File: config.mk
export PLATFORM = ihp-sg13g2
export DESIGN_NAME = dff_pipe_flat
export DESIGN_NICKNAME = d
export VERILOG_FILES = /design/src/rtl/dff_pipe_pkg.sv /design/src/rtl/dff_pipe_if.sv /design/src/rtl/dff_pipe_stage.sv /design/src/rtl/dff_pipe.sv /design/src/flat_wrapper.sv
export SDC_FILE = /design/constraint.sdc
export NUM_CORES = 1
export LEC_CHECK = 0
export ABC_AREA = 1
export BUFFER_PORTS_ARGS = -buffer_cell sg13g2_buf_4
export CORE_MARGIN = 20
export CORE_UTILIZATION = 30
export DETAILED_ROUTE_END_ITERATION = 16
export HOLD_SLACK_MARGIN = 0.1
export PLACE_DENSITY = 0.55
export SLEW_MARGIN = 20
export SYNTH_ARGS = -nofsm -noshare
export SYNTH_HDL_FRONTEND = slang
export SYNTH_HIERARCHICAL = 1
export SYNTH_SLANG_ARGS = --single-unit
File: constraint.sdc
create_clock -name clk -period 4.1 [get_ports clk]
set_input_delay 0.205 -clock clk [delete_from_list [all_inputs] [get_ports clk]]
set_output_delay 0.205 -clock clk [all_outputs]
set_load 0.03 [all_outputs]
File: src/rtl/dff_pipe_pkg.sv
// Shared constants and helpers for the dff_pipe elastic pipeline.
package dff_pipe_pkg;

    localparam int unsigned DEF_WIDTH = 8;
    localparam int unsigned DEF_DEPTH = 3;

    // Bits needed to count 0..depth inclusive.
    function automatic int unsigned cnt_w(input int unsigned depth);
        return $clog2(depth + 1);
    endfunction

endpackage

File: src/rtl/dff_pipe_if.sv
// Producer-side and consumer-side valid/ready channels of dff_pipe.
interface dff_pipe_if
    import dff_pipe_pkg::*;
#(
    parameter int unsigned WIDTH = DEF_WIDTH
) ();

    logic             in_valid;
    logic             in_ready;
    logic [WIDTH-1:0] in_data;
    logic             out_valid;
    logic             out_ready;
    logic [WIDTH-1:0] out_data;

    modport master (
        output in_valid,
        output in_data,
        output out_ready,
        input  in_ready,
        input  out_valid,
        input  out_data
    );

    modport slave (
        input  in_valid,
        input  in_data,
        input  out_ready,
        output in_ready,
        output out_valid,
        output out_data
    );

endinterface

File: src/rtl/dff_pipe_stage.sv
// One elastic register stage: loads from upstream whenever it is empty or
// its downstream neighbour is also advancing.
module dff_pipe_stage
    import dff_pipe_pkg::*;
#(
    parameter int unsigned      WIDTH   = DEF_WIDTH,
    parameter logic [WIDTH-1:0] RST_VAL = '0
) (
    input  logic             clk,
    input  logic             rst,
    input  logic             flush,
    input  logic             up_valid,
    input  logic [WIDTH-1:0] up_data,
    input  logic             dn_ready,
    output logic             v,
    output logic [WIDTH-1:0] d,
    output logic             rdy
);

    logic             r_v;
    logic [WIDTH-1:0] r_d;

    assign rdy = ~r_v | dn_ready;

    always_ff @(posedge clk) begin
        if (rst) begin
            r_v <= 1'b0;
            r_d <= RST_VAL;
        end else if (flush) begin
            r_v <= 1'b0;
        end else if (rdy) begin
            r_v <= up_valid;
            // Bubbles advance the valid bit only; data keeps its last beat.
            if (up_valid) begin
                r_d <= up_data;
            end
        end
    end

    assign v = r_v;
    assign d = r_d;

endmodule

File: src/rtl/dff_pipe.sv
// Elastic DEPTH-stage retiming pipeline with valid/ready backpressure,
// synchronous flush and a registered occupancy count.
module dff_pipe
    import dff_pipe_pkg::*;
#(
    parameter int unsigned      WIDTH   = DEF_WIDTH,
    parameter int unsigned      DEPTH   = DEF_DEPTH,
    parameter logic [WIDTH-1:0] RST_VAL = '0
) (
    input  logic                      clk,
    input  logic                      rst,
    input  logic                      flush,
    dff_pipe_if.slave                 bus,
    output logic [cnt_w(DEPTH)-1:0]   occupancy
);

    localparam int unsigned OCC_W = cnt_w(DEPTH);

    logic             w_in_xfer;
    logic             w_out_xfer;
    logic [OCC_W-1:0] r_occ;

    // Per-stage signals live inside each generate block so the ready chain
    // is a string of distinct nets rather than one self-referencing vector.
    genvar gi;
    for (gi = 0; gi < DEPTH; gi++) begin : g_stage
        logic             w_v;
        logic             w_rdy;
        logic [WIDTH-1:0] w_d;
        logic             w_up_valid;
        logic [WIDTH-1:0] w_up_data;
        logic             w_dn_ready;

        if (gi == 0) begin : g_head
            assign w_up_valid = bus.in_valid;
            assign w_up_data  = bus.in_data;
        end else begin : g_body
            assign w_up_valid = g_stage[gi-1].w_v;
            assign w_up_data  = g_stage[gi-1].w_d;
        end

        if (gi == DEPTH - 1) begin : g_tail
            assign w_dn_ready = bus.out_ready;
        end else begin : g_mid
            assign w_dn_ready = g_stage[gi+1].w_rdy;
        end

        dff_pipe_stage #(
            .WIDTH   (WIDTH),
            .RST_VAL (RST_VAL)
        ) u_stage (
            .clk      (clk),
            .rst      (rst),
            .flush    (flush),
            .up_valid (w_up_valid),
            .up_data  (w_up_data),
            .dn_ready (w_dn_ready),
            .v        (w_v),
            .d        (w_d),
            .rdy      (w_rdy)
        );
    end

    assign bus.in_ready  = g_stage[0].w_rdy & ~flush;
    assign bus.out_valid = g_stage[DEPTH-1].w_v;
    assign bus.out_data  = g_stage[DEPTH-1].w_d;

    assign w_in_xfer  = bus.in_valid & bus.in_ready;
    assign w_out_xfer = bus.out_valid & bus.out_ready;

    always_ff @(posedge clk) begin
        if (rst || flush) begin
            r_occ <= '0;
        end else begin
            r_occ <= r_occ + OCC_W'(w_in_xfer) - OCC_W'(w_out_xfer);
        end
    end

    assign occupancy = r_occ;

endmodule

File: src/flat_wrapper.sv
// flat-port wrapper written by rule: the top's interface ports become plain ports
module dff_pipe_flat import dff_pipe_pkg::*;
#(
    parameter int unsigned      WIDTH   = DEF_WIDTH,
    parameter int unsigned      DEPTH   = DEF_DEPTH,
    parameter logic [WIDTH-1:0] RST_VAL = '0
)
  (clk, rst, flush, occupancy, bus_in_valid, bus_in_data, bus_out_ready, bus_in_ready, bus_out_valid, bus_out_data);
  dff_pipe_if #(.WIDTH(WIDTH)) bus_i ();
  input  logic clk;
  input  logic rst;
  input  logic flush;
  output logic [cnt_w(DEPTH)-1:0] occupancy;
  input wire logic [$bits(bus_i.in_valid)-1:0] bus_in_valid;
  input wire logic [$bits(bus_i.in_data)-1:0] bus_in_data;
  input wire logic [$bits(bus_i.out_ready)-1:0] bus_out_ready;
  output wire logic [$bits(bus_i.in_ready)-1:0] bus_in_ready;
  output wire logic [$bits(bus_i.out_valid)-1:0] bus_out_valid;
  output wire logic [$bits(bus_i.out_data)-1:0] bus_out_data;
  assign bus_i.in_valid = bus_in_valid;
  assign bus_i.in_data = bus_in_data;
  assign bus_i.out_ready = bus_out_ready;
  assign bus_in_ready = bus_i.in_ready;
  assign bus_out_valid = bus_i.out_valid;
  assign bus_out_data = bus_i.out_data;
  dff_pipe #(.WIDTH(WIDTH), .DEPTH(DEPTH), .RST_VAL(RST_VAL)) u_core (.clk(clk), .rst(rst), .flush(flush), .bus(bus_i), .occupancy(occupancy));
endmodule
## Word level (Yosys, flattened, before mapping)

Cells that the tools add are included.

| cells by class | value |
|---|---|
| add/sub/neg operators | 2 |
| muxes and demuxes | 0 |
| multiply operators | 0 |
| divide/modulo/power cells | 0 |
| $lt $le $gt $ge | 0 |
| shift operators | 0 |
| bitwise operators | 10 |
| equal/unequal tests | 0 |
| reduce and logical (&&, ||, !) cells | 5 |

Operators with widths:

| cell | number |
|---|---|
| AND reduction 3 bit | 3 |
| NOT 1 bit | 4 |
| AND 1 bit | 3 |
| OR 1 bit | 3 |
| adder 2 x 1 -> 2 bit | 1 |
| OR reduction 2 bit | 1 |
| subtractor 2 x 1 -> 2 bit | 1 |
| logical OR 1 bit | 1 |

| storage, ports and cells | value |
|---|---|
| flip-flop bits (word level) | 29 |
| output and inout port bits | 12 |
| bits in read-only memories | 0 |
| logic and storage cells | 24 |
| input bits | 13 |
| bits in writable memories | 0 |
| bits in latches | 0 |
| memories kept | 0 |

## Logic depth before layout (Yosys ltp)

Gate-level depths: netlist (run 1).

| logic depth | value |
|---|---|
| word-level depth | 8 |
| gate-level depth with buffers | 17 |
| gate-level depth less buffers | 14 |

## By module

Netlist (run 1), hierarchy kept.

Modules (own cells, without submodules):

| module | times used | cells each | seq. area each (sq um) | area each (sq um) |
|---|---|---|---|---|
| dff_pipe_stage | 3 | 59 | 440.9 | 845.5 |
| dff_pipe | 1 | 24 | 98.0 | 299.4 |

## Worst setup path before layout (run 1)

No wires, ideal clock.

| path | value |
|---|---|
| kind | register to register |
| from | register u_core.g_stage[2].u_stage.r_v |
| to | register u_core.r_occ[1] (netlist: u_core/occupancy[1]) |
| setup time | 118 ps |
| stages on the path, launching flop included | 17 |
| buffers on the path | 3 |
| clock period less this slack | 1,521 ps |
| required time | 3,982 ps |
| arrival | 1,403 ps |
| path slack | 2,579 ps |
| cell sequence | dfrbpq_1 -> nand2_1 -> buf_2 -> inv_1 -> nand2_1 -> buf_2 -> inv_1 -> nand2_1 -> buf_2 -> inv_2 -> nor2_2 -> nand3_1 -> nand2_2 -> nand2_2 -> inv_2 -> nand2_2 -> nor2b_2 |

| on the way | value |
|---|---|
| longest elaborated chain between the ends | 8 |
| elaborated cells on any way between the ends | 9 |
| classes of those cells | add/sub (2); bitwise (7) |

Ends and longest elaborated chain:

| element | RTL line | source |
|---|---|---|
| start, declared | dff_pipe_stage.sv:20 | `logic r_v;` |
| start signal, assigned | dff_pipe_stage.sv:32 | `r_v <= up_valid;` |
| NOT 1 bit | dff_pipe_stage.sv:23 | `assign rdy = ~r_v \| dn_ready;` |
| OR 1 bit | dff_pipe_stage.sv:23 |  |
| named net u_core.g_stage[1].w_dn_ready | dff_pipe.sv:32 | `logic w_dn_ready;` |
| OR 1 bit | dff_pipe_stage.sv:23 |  |
| named net u_core.g_stage[0].w_dn_ready | dff_pipe.sv:32 |  |
| OR 1 bit | dff_pipe_stage.sv:23 |  |
| named net u_core.g_stage[0].w_rdy | dff_pipe.sv:28 | `logic w_rdy;` |
| AND 1 bit | dff_pipe.sv:64 | `assign bus.in_ready = g_stage[0].w_rdy & ~flush;` |
| named net bus_in_ready | flat_wrapper.sv:17 | `output wire logic [$bits(bus_i.in_ready)-1:0] bus_in_ready;` |
| AND 1 bit | dff_pipe.sv:68 | `assign w_in_xfer = bus.in_valid & bus.in_ready;` |
| adder 2 x 1 -> 2 bit | dff_pipe.sv:75 | `r_occ <= r_occ + OCC_W'(w_in_xfer) - OCC_W'(w_out_xfer);` |
| subtractor 2 x 1 -> 2 bit | dff_pipe.sv:75 |  |
| end signal, assigned | dff_pipe.sv:75 |  |
| end, declared | dff_pipe.sv:21 | `logic [OCC_W-1:0] r_occ;` |

The timed path passes the listed nets, and every way through them passes these cells.
A chain may end at the register's enable or synchronous reset.

## Final worst setup path (run 1)

| path | value |
|---|---|
| from | register u_core.g_stage[2].u_stage.r_v |
| to | output bus_in_ready |

| on the way | value |
|---|---|
| longest elaborated chain between the ends | 5 |

Ends and longest elaborated chain:

| element | RTL line |
|---|---|
| NOT 1 bit | dff_pipe_stage.sv:23 |
| OR 1 bit | dff_pipe_stage.sv:23 |
| named net u_core.g_stage[1].w_dn_ready | dff_pipe.sv:32 |
| OR 1 bit | dff_pipe_stage.sv:23 |
| named net u_core.g_stage[0].w_dn_ready | dff_pipe.sv:32 |
| OR 1 bit | dff_pipe_stage.sv:23 |
| named net u_core.g_stage[0].w_rdy | dff_pipe.sv:28 |
| AND 1 bit | dff_pipe.sv:64 |
| end, declared | flat_wrapper.sv:17 |

The timed path passes the listed nets, and every way through them passes these cells.

==> metrics.cfg, run 1 <==
[timing]
hold_ws_ns = 0.151
max_freq_mhz = 752
slew_headroom_pct = 93.3
final-hold-violation-count = 0
skew_ns = 0.00280
fanout_violations = 0
report.final.slew_viol_count = 0
rsz0062_at_grt = false
setup_violations = 0
worstMarginPinSlew_ns = 0.167
period_needed_ns = 1.33
fin_crit_sh_pct = 32.4
tns_ns = 0
setup_ws_ns = 2.77

[drt]
drc = 0
wl_metal3_um = 1960
firstDrtPassIters = 4
vias = 1226
drt-total-wl_um = 4270
ant_nets = 0
metal4_length_um = 11
post_drt_via_cell_ratio = 4.56
drt_iter0_markers = 60
metal2_length_um = 2310
wire_per_inst_um = 15.9

[yosys]
syn_area_um2 = 2840
synth.yosys.seq_area_share_pct = 50.1
synth-warning-count = 7
synth_cell_type_count = 17
syn_inst = 201
syn_area_per_cell_um2 = 14.1
ys_seq_elements = 29

[power_and_ir_drop]
pwr-share-comb_pct = 7.2
p_sw_share_pct = 16.1
seqPwrFrac_pct = 66.8
clkPwrFrac_pct = 26.0
ir_drop_mv = 1.21
p_per_area_nw_per_um2 = 167
p_leak_uw = 0.360
switching_power_uw = 95.7
power.internal_uw = 498

[clock_tree]
cts_tree = done
hold_buffers = 0
cts_setup_buffers = 0
clk_latency_ns = 0.23
ctsResizeCount = 0
cts_buffers = 9
cts_max_path_buffers = 2
cts_htree_levels = 3
cts-root-buf = buf_4
clk_pin_slew_ns = 0.04
cts_sinks = 29

[min_path]
worstHoldPathType = in2reg

[floorplan]
die_h_um = 137
core_area_um2 = 9160
fp.dieW_um = 137
start_util_pct = 31.0
rows = 25
ios = 25
taps = 0
fp.dieArea_um2 = 18800

[global_routing]
antenna_found_initial = 0
grt_pass1_vias = 1355
grt_max_degree = 9
grt_usage_pct = 3.66
gr-total-overflow = 0
grt_pass1_wl_um = 7570

[worst_setup_path]
timing.critical_path.arrival_ns = 1.12
crit_fanout = 5
required_ns = 3.89
worstSetupStartpointType = register
worstSetupEndpointType = primary output
critical_path_class = reg2out

[final_layout]
syn2layout_area_growth_pct = 25.5
finalCoreUtilization_pct = 38.8
nets = 281
diodes = 0
drive_above_1_share_pct = 19.0
final_cells = 269

[placed_design]
place_congestion = 0.487
io_buffers = 24
dpl.hpwl_um = 3270
dp_cells = 257
dp_worst_setup_slack_ns = 2.76

[run_status]
status = complete, no violations

[run]
drv_cap = 0

==> layout by cell type (no fill, tap or decap), types with 4 or more instances in the layout <==
cell / synthesis / final
buf_1: 0 / 10
nand2b_1: 27 / 27
dfrbpq_1: 29 / 29
nand3_1: 26 / 26
nor2_2: 4 / 4
nand2_1: 29 / 29
inv_1: 33 / 36
tiehi: 4 / 29
nand2_2: 8 / 8
buf_4: 0 / 33
nor2b_1: 24 / 24
==> power groups by stage <==
stage / Combinational (uW) / Clock, uW / Sequential, uW
5_1_grt: 48.6 / 174 / 397
3_5_place_dp: 42.9 / 0 / 401
2_1_floorplan: 26.9 / 0 / 402
3_3_place_gp: 43.2 / 0 / 401
6_report: 43.0 / 155 / 397
4_1_cts: 43.3 / 161 / 397
==> registers in the layout, indices dropped and copies added, names as in the netlist <==
name and cells:
u_core/g_stage.u_stage/v 3, u_core/g_stage.u_stage/d 24, u_core/occupancy 2
==> cell usage after synthesis <==
library cell	instances	area, um^2
inv_1	33	180
dfrbpq_1	29	1420
nand2_1	29	210
nand2b_1	27	245
nand3_1	26	236
nor2b_1	24	218
nand2_2	8	87.1
nor2_2	4	43.5
tiehi	4	29.0
a21oi_1	3	27.2
buf_2	3	27.2
inv_4	3	32.7
inv_2	2	14.5
nor2_1	2	14.5
xnor2_1	2	29.0
nor2b_2	1	12.7
o21ai_1	1	9.07
==> stage by stage <==
step,area [um^2],total power [uW]
3_3_place_gp,3410,444
3_5_place_dp,3410,444
2_1_floorplan,3020,428
4_1_cts,3560,601
6_report,3560,594
5_1_grt,3560,620
==> area by class of cell <==
cell class	instances	area [um^2]
multi-input cells	127	1130
clock inverters	3	16.3
repair buffers	34	421
clock buffers	9	131
tie cells	29	210
fillers	617	5600
flip-flops and latches	29	1420
inverters	38	227
==> critical path: stages, from the launching register on <==
cell and delay (ns):
dfrbpq_1 0.21, nand2_1 0.13, inv_1 0.05, nand2_1 0.11, inv_1 0.05, nand2_1 0.15
inv_2 0.05, nor2_2 0.04, buf_4 0.10
==> worst paths after layout <==
check	cells past startpoint	slack [ns]	start	end
hold reg to reg	2	0.31	u_core/g_stage[1].u_stage/v$_SDFFE_PP0P_	u_core/g_stage[2].u_stage/v$_SDFFE_PP0P_
hold / removal	3	0.15	bus_in_valid	u_core/g_stage[0].u_stage/v$_SDFFE_PP0P_
setup / recovery	8	2.77	u_core/g_stage[2].u_stage/v$_SDFFE_PP0P_	bus_in_ready
setup reg to reg	12	2.82	u_core/g_stage[2].u_stage/v$_SDFFE_PP0P_	u_core/occupancy[1]$_SDFF_PP0_
==> logic make-up (layout without fill, tap and decap cells) <==
logic type	after synthesis	count (layout)	share of synthesized area (%)
AND/OR/NAND/NOR	121	121	37.6
buffers and inverters	41	84	8.96
flip-flops	29	29	50.1
other	4	29	1.02
AO/OA/AOI/OAI	4	4	1.28
XOR/XNOR	2	2	1.02
==> per-layer routing <==
| metal | share of wire [%] | global-route usage, % |
|---|---|---|
| Metal5 | 0 | 0 |
| Metal3 | 46 | 5.89 |
| Metal2 | 54 | 9.16 |
| Metal4 | 0.26 | 0 |
No activity file was read; power rests on OpenSTA's default activity.
==> run 2, diff against run 1 <==
--- a/config.mk
+++ b/config.mk
@@ -5,13 +5,13 @@
 export SDC_FILE = /design/constraint.sdc
 export NUM_CORES = 1
 export LEC_CHECK = 0
-export ABC_AREA = 1
+export ABC_AREA = 0
 export BUFFER_PORTS_ARGS = -buffer_cell sg13g2_buf_4
 export CORE_MARGIN = 20
 export CORE_UTILIZATION = 30
 export DETAILED_ROUTE_END_ITERATION = 16
 export HOLD_SLACK_MARGIN = 0.1
-export PLACE_DENSITY = 0.55
+export PLACE_DENSITY = 0.57
 export SLEW_MARGIN = 20
 export SYNTH_ARGS = -nofsm -noshare
 export SYNTH_HDL_FRONTEND = slang
==> constraint.sdc (replaced) <==
create_clock -name clk -period 1.08 [get_ports clk]
set_input_delay 0.054 -clock clk [delete_from_list [all_inputs] [get_ports clk]]
set_output_delay 0.054 -clock clk [all_outputs]
set_load 0.03 [all_outputs]
==> run 2 against run 1 <==
Effect of this change: sequential power increased to 3.7 times the previous value; die area is 3.8% lower; sequential share of layout area down 1.5 points; combinational power grew to 3.7 times the previous value; via count fell by 16%; clock-buffer cell count rose by 4; cell area increased by 3.9%; register-to-register slack worse by 2.7 ns; first-iteration DRC count shrank 57%; critical endpoint is now u_core/occupancy[0]$_SDFF_PP0_.
==> metrics.cfg, run 2 <==
[floorplan]
core_area_um2 = 8530  ; -6.9%
rows = 24  ; -4.0%
die_h_um = 135  ; -1.9%
ios = 25  ; unchanged
start_util_pct = 31.5  ; +0.51 points
taps = 0  ; unchanged
fp.dieArea_um2 = 18100  ; -3.8%
fp.dieW_um = 135  ; -1.9%

[worst_setup_path]
worstSetupStartpointType = register
cp_top_family = simple AND/OR/NAND/NOR gates
slowest_delay_ns = 0.19  ; -0.02 ns
cp_slowest_cell = dfrbpq_2
required_ns = 1.18  ; -2.71 ns
critical_path_class = reg2reg
timing.critical_path.arrival_ns = 1.10  ; -0.02 ns
worstPathCellList = nor2b_2, inv_2, nor2b_2, inv_2, nor2b_2, inv_2, nand3b_1, buf_1, xnor2_1, and2_1
cp.buffers_inverters = 4  ; unchanged
worstSetupEndpointType = register
reg2reg_depth = 10  ; -2
crit_fanout = 3  ; -2
path_depth = 10  ; +2

[power_and_ir_drop]
ir_drop_mv = 1.94  ; +60%
p_leak_uw = 0.321  ; -11%
p_per_area_nw_per_um2 = 612  ; +270%
finalPower_uw = 2260  ; +280%

[drt]
drc = 0  ; unchanged
drt-total-wl_um = 3840  ; -10%
vias = 1027  ; -16%
ant_nets = 0  ; unchanged
drt_iter0_markers = 26  ; -57%
firstDrtPassIters = 3  ; -1
post_drt_via_cell_ratio = 4.45  ; -2.5%
wire_per_inst_um = 16.6  ; +4.7%

[timing]
slew_headroom_pct = 94.6  ; +1.3 points
max_freq_mhz = 1000
hold_ws_ns = 0.204  ; +0.0536 ns
fin_crit_sh_pct = 92.2
fanout_violations = 0  ; unchanged
setup_violations = 0  ; unchanged
rsz0062_at_grt = true
period_needed_ns = 0.996
tns_ns = 0  ; unchanged
report.final.slew_viol_count = 0  ; unchanged
worstMarginPinSlew_ns = 0.135  ; -0.0314 ns
skew_ns = 0.00526  ; +0.00247 ns
final-hold-violation-count = 0  ; unchanged

[clock_tree]
cts_sinks = 29  ; unchanged
cts_htree_levels = 3  ; unchanged
clk_latency_ns = 0.22  ; about the same
cts_max_path_buffers = 2  ; unchanged
cts-root-buf = buf_4
cts_tree = done
cts_buffers = 9  ; unchanged
clk_pin_slew_ns = 0.04  ; about the same

[global_routing]
grt_pass1_vias = 1154  ; -15%
antenna_found_initial = 0  ; unchanged
grt_pass1_wl_um = 6290  ; -17%
grt_max_degree = 9  ; unchanged
grt_usage_pct = 3.34  ; -0.33 points
gr-total-overflow = 0  ; unchanged

[yosys]
yosysTopAreaCell = dfrbpq_1
synth.yosys.seq_area_share_pct = 52.9  ; +2.8 points
syn_inst = 143  ; -29%
syn_area_um2 = 2690  ; -5.3%
synthTopCellsByCount = nor2b_1 (49), dfrbpq_1 (29), mux2_1 (24)
ys.flop_type = dfrbpq_1
ys_seq_elements = 29  ; unchanged
synth_cell_type_count = 19  ; +2
syn_area_per_cell_um2 = 18.8  ; +33%
synth-warning-count = 7  ; unchanged
synth_area_leaders = dfrbpq_1 (53%), nor2b_1 (17%), mux2_1 (16%)
synth_top_area_share_pct = 52.9  ; +2.8 points
yosysMostFrequentCell = nor2b_1

[placed_design]
dpl.hpwl_um = 2870  ; -12%
io_buffers = 24  ; unchanged
place_congestion = 0.473  ; -2.9%

[final_layout]
layout_common_cells = nor2b_1 (49), buf_4 (34), tiehi (29)
drive_above_1_share_pct = 21.2  ; +2.3 points
fill_cells = 544  ; -12%
syn2layout_area_growth_pct = 37.7
nets = 239  ; -15%
finalCoreUtilization_pct = 43.3  ; +4.5 points
layout_commonest_cell = nor2b_1
diodes = 0  ; unchanged
largest_register_ffs = 24  ; unchanged

[run_status]
status = complete, no violations

[min_path]
hold_depth = 7  ; +4
worstHoldPathType = in2reg

[run]
drv_cap = 0  ; unchanged

[run 2: changes by cell type after synthesis, moves of 8 or more]
cell | previous run | this run
inv_1 | 33 | 7
mux2_1 | 0 | 24
nand2_1 | 29 | 0
nand2_2 | 8 | 0
nand2b_1 | 27 | 2
nand3_1 | 26 | 1
nor2b_1 | 24 | 49
[run 2: worst paths after layout]
| kind | startpoint | to | slack, ns |
|---|---|---|---|
| hold / removal | bus_out_ready | u_core/g_stage[1].u_stage/v$_SDFFE_PP0P_ | 0.20 |
| setup / recovery | u_core/g_stage[2].u_stage/v$_SDFFE_PP0P_ | u_core/occupancy[0]$_SDFF_PP0_ | 0.08 |
| hold reg to reg | u_core/g_stage[0].u_stage/v$_SDFFE_PP0P_ | u_core/g_stage[1].u_stage/v$_SDFFE_PP0P_ | 0.32 |
| setup reg to reg | u_core/g_stage[2].u_stage/v$_SDFFE_PP0P_ | u_core/occupancy[0]$_SDFF_PP0_ | 0.08 |
[run 2: power by group]
group / total, uW / switching, uW / internal (uW)
clock: 619 / 266 / 354
sequential: 1480 / 4.99 / 1480
combinational: 161 / 62.4 / 98.6
total: 2260 / 333 / 1930
[run 2: layout make-up]
type	count	area [um^2]	area share [%]
flip-flops and latches	29	1420	38.5
multi-input cells	97	1150	31.1
repair buffers	53	697	18.8
tie cells	29	210	5.69
clock buffers	13	160	4.32
inverters	7	43.5	1.18
clock inverters	3	16.3	0.442
[run 2: logic make-up (layout without fill, tap and decap cells)]
logic type	count (synthesis)	in the layout	synth area share (%)
xor gates and xnor gates	2	2	1.08
buffers and inverters	13	76	3.24
AOI/OAI and AO/OA	1	1	0.541
other	4	29	1.08
and+or+nand+nor	70	70	24.9
DFF	29	29	52.9
muxes	24	24	16.2
[run 2: timing repair]
action / CTS / global route
pin swaps: 1 / 5
setup buffers: 0 / 5
setup endpoints to repair: 1 / 2
gates resized for setup: 0 / 3
endpoints found under the hold margin: 12 / 0
hold buffers: 12 / 0
[run 2: worst reg2reg max path, delay by kind of cell (launching register included)]
family | cells | stage delay [ns]
buffers and inverters | 4 | 0.20
AND/OR/NAND/NOR | 5 | 0.41
flip-flops | 1 | 0.19
XOR/XNOR | 1 | 0.09
[run 2: stage by stage]
stage | instances | area [um^2] | setup slack, ns
after floorplan | 168 | 2870 | 0.00512
after global placement | 199 | 3280 | 0.0519
after detailed placement | 199 | 3280 | 0.0114
after CTS | 227 | 3650 | 0.00466
after global routing | 231 | 3700 | -0.00867
final | 231 | 3700 | 0.0845
[run 2: routing by layer]
layer   routed length [um]  GRT usage [%]  share of wire (%)  vias up
Metal1                   -              -                  -      620
Metal2                2080           8.06                 54      407
Metal3                1760           5.57                 46        0
Metal4                   0              0                  0        0
Metal5                   0              0                  0        -
==> run 3, diff against run 2 <==
--- a/config.mk
+++ b/config.mk
@@ -12,6 +12,7 @@
 export DETAILED_ROUTE_END_ITERATION = 16
 export HOLD_SLACK_MARGIN = 0.1
 export PLACE_DENSITY = 0.57
+export RECOVER_POWER = 50
 export SLEW_MARGIN = 20
 export SYNTH_ARGS = -nofsm -noshare
 export SYNTH_HDL_FRONTEND = slang
==> run 3 against run 2 <==
Effect of this change: flip-flop and latch count did not move; routed wire length is essentially flat; cell area is 2.0% lower; final cell count unchanged; highest routed layer unchanged.
==> metrics.cfg, run 3 (synthesis gave the netlist of run 2 again) <==
[floorplan]
taps = 0  ; unchanged
ios = 25  ; unchanged
start_util_pct = 31.5  ; unchanged
rows = 24  ; unchanged
core_area_um2 = 8530  ; unchanged
fp.dieW_um = 135  ; unchanged
die_h_um = 135  ; unchanged
fp.dieArea_um2 = 18100  ; unchanged

[drt]
ant_nets = 0  ; unchanged
vias = 1037  ; +0.97%
highest_layer = Metal3
drt-total-wl_um = 3850  ; about the same
firstDrtPassIters = 3  ; unchanged
drt_iter0_markers = 28  ; +7.7%
drc = 0  ; unchanged
wl_metal3_um = 1780  ; +0.96%
metal2_length_um = 2070  ; -0.72%
post_drt_via_cell_ratio = 4.49  ; +0.97%
wire_per_inst_um = 16.7  ; about the same
metal4_length_um = 0  ; unchanged

[timing]
final-hold-violation-count = 0  ; unchanged
report.final.slew_viol_count = 0  ; unchanged
skew_ns = 0.00530  ; +0.0000397 ns
rsz0062_at_grt = true
worstMarginPinSlew_ns = 0.144  ; +0.00879 ns
period_needed_ns = 0.996  ; +0.000138 ns
setup_violations = 0  ; unchanged
max_freq_mhz = 1000  ; about the same
slew_headroom_pct = 94.2  ; -0.35 points
fin_crit_sh_pct = 92.2  ; about the same
fanout_violations = 0  ; unchanged

[final_layout]
multi_input_area_um2 = 1150  ; unchanged
largest_register_ffs = 24  ; unchanged
diodes = 0  ; unchanged
layout_common_cells = nor2b_1 (49), tiehi (29), dfrbpq_1 (28)
nets = 239  ; unchanged
layout_commonest_cell = nor2b_1
ff_latch_area_um2 = 1420  ; unchanged
fill_cells = 546  ; +0.37%
fin_area_um2 = 3630  ; -2.0%
drive_above_1_share_pct = 16.9  ; -4.3 points
syn2layout_area_growth_pct = 35.0

[min_path]
hp-start = bus_out_ready
hold_depth = 7  ; unchanged
min_to = u_core/g_stage[1].u_stage/v$_SDFFE_PP0P_
worstHoldPathType = in2reg

[power_and_ir_drop]
switching_power_uw = 336  ; +0.76%
p_per_area_nw_per_um2 = 624  ; +2.1%
power.internal_uw = 1930  ; about the same
seqPwrFrac_pct = 65.4  ; about the same
p_leak_uw = 0.322  ; +0.40%
finalPower_uw = 2260  ; about the same
ir_drop_mv = 1.94  ; about the same
p_sw_share_pct = 14.8  ; +0.10 points
clkPwrFrac_pct = 27.5  ; about the same
pwr-share-comb_pct = 7.1  ; about the same

[global_routing]
grt_pass1_wl_um = 6290  ; unchanged
antenna_found_initial = 0  ; unchanged
gr-total-overflow = 0  ; unchanged
grt_max_degree = 9  ; unchanged
grt_usage_pct = 3.34  ; unchanged
grt_pass1_vias = 1154  ; unchanged

[clock_tree]
cts_sinks = 29  ; unchanged
cts_max_path_buffers = 2  ; unchanged
cts_tree = done
clk_latency_ns = 0.22  ; about the same
cts_buffers = 9  ; unchanged
cts_htree_levels = 3  ; unchanged
cts-root-buf = buf_4
clk_pin_slew_ns = 0.04  ; about the same

[worst_setup_path]
reg2reg_depth = 10  ; unchanged
r2r_slack_ns = 0.08  ; about the same
timing.rr.end = u_core/occupancy[0]$_SDFF_PP0_
timing.critical_path.arrival_ns = 1.10  ; about the same
rr_startpoint = u_core/g_stage[2].u_stage/v$_SDFFE_PP0P_
crit_fanout = 3  ; unchanged
critical_path_class = reg2reg
required_ns = 1.19  ; about the same
worstSetupStartpointType = register
worstSetupEndpointType = register

[placed_design]
dpl.hpwl_um = 2870  ; unchanged
io_buffers = 24  ; unchanged
placed_cell_area_um2 = 3280  ; unchanged
place_congestion = 0.473  ; unchanged

[run]
drv_cap = 0  ; unchanged

[run_status]
status = complete, no violations

[run 3: worst max-delay path, stage by stage, from the launching register on]
cell and delay [ns]:
dfrbpq_2 0.19, nor2b_2 0.12, inv_2 0.04, nor2b_2 0.06, inv_2 0.03, nor2b_2 0.07
inv_2 0.04, nand3b_1 0.06, buf_1 0.09, xnor2_1 0.09, and2_1 0.10
[run 3: timing repair]
| item | CTS | global route |
|---|---|---|
| setup endpoints to repair | 1 | 2 |
| hold endpoints to repair | 12 | 0 |
| hold buffers | 12 | 0 |
| setup buffers | 0 | 5 |
| gates cloned | 0 | 0 |
| pin swaps | 1 | 5 |
| gates resized for setup | 0 | 3 |
[run 3: how the worst max path moves through the flow]
stage                                        startpoint                              to  slack [ns]  depth (start not counted)
6_report       u_core/g_stage[2].u_stage/v$_SDFFE_PP0P_  u_core/occupancy[0]$_SDFF_PP0_        0.08                         10
5_1_grt        u_core/g_stage[2].u_stage/v$_SDFFE_PP0P_  u_core/occupancy[1]$_SDFF_PP0_      -0.009                         10
4_1_cts        u_core/g_stage[2].u_stage/v$_SDFFE_PP0P_  u_core/occupancy[1]$_SDFF_PP0_       0.005                         10
3_5_place_dp   u_core/g_stage[2].u_stage/v$_SDFFE_PP0P_  u_core/occupancy[1]$_SDFF_PP0_        0.01                         10
3_3_place_gp   u_core/g_stage[2].u_stage/v$_SDFFE_PP0P_  u_core/occupancy[1]$_SDFF_PP0_        0.05                         10
2_1_floorplan  u_core/g_stage[2].u_stage/v$_SDFFE_PP0P_  u_core/occupancy[1]$_SDFF_PP0_       0.005                         10
[run 3: layer usage]
metal	vias to the layer above	global-route usage, %
Metal1	620	-
Metal2	417	8.06
Metal3	0	5.57
Metal4	0	0
Metal5	-	0
[run 3: final cells by class]
cell class                      instances  share of cell area (%)
Inverter                                7                    1.20
Sequential cell                        29                    39.2
Multi-Input combinational cell         97                    31.7
Clock buffer                           13                    4.40
Timing Repair Buffer                   53                    17.2
Clock inverter                          3                   0.450
Tie cell                               29                    5.81
[run 3: power by group through the flow]
stage          clock network, uW  logic, uW  registers, uW
6_report                     622        160           1480
5_1_grt                      699        174           1480
4_1_cts                      647        158           1480
3_5_place_dp                   0        133           1500
3_3_place_gp                   0        132           1500
2_1_floorplan                  0       83.8           1500
[run 3: through the flow]
stage | worst slack, ns | hold slack, ns | util, % | std cells | setup TNS [ns]
3_5_place_dp | 0.0114 | 0.227 | 38.4 | 199 | 0
4_1_cts | 0.00466 | 0.203 | 42.8 | 227 | 0
2_1_floorplan | 0.00512 | 0.113 | - | 168 | 0
6_report | 0.0844 | 0.202 | 42.5 | 231 | 0
5_1_grt | -0.00867 | 0.195 | 42.5 | 231 | -0.00867
3_3_place_gp | 0.0519 | 0.224 | 38.4 | 199 | 0
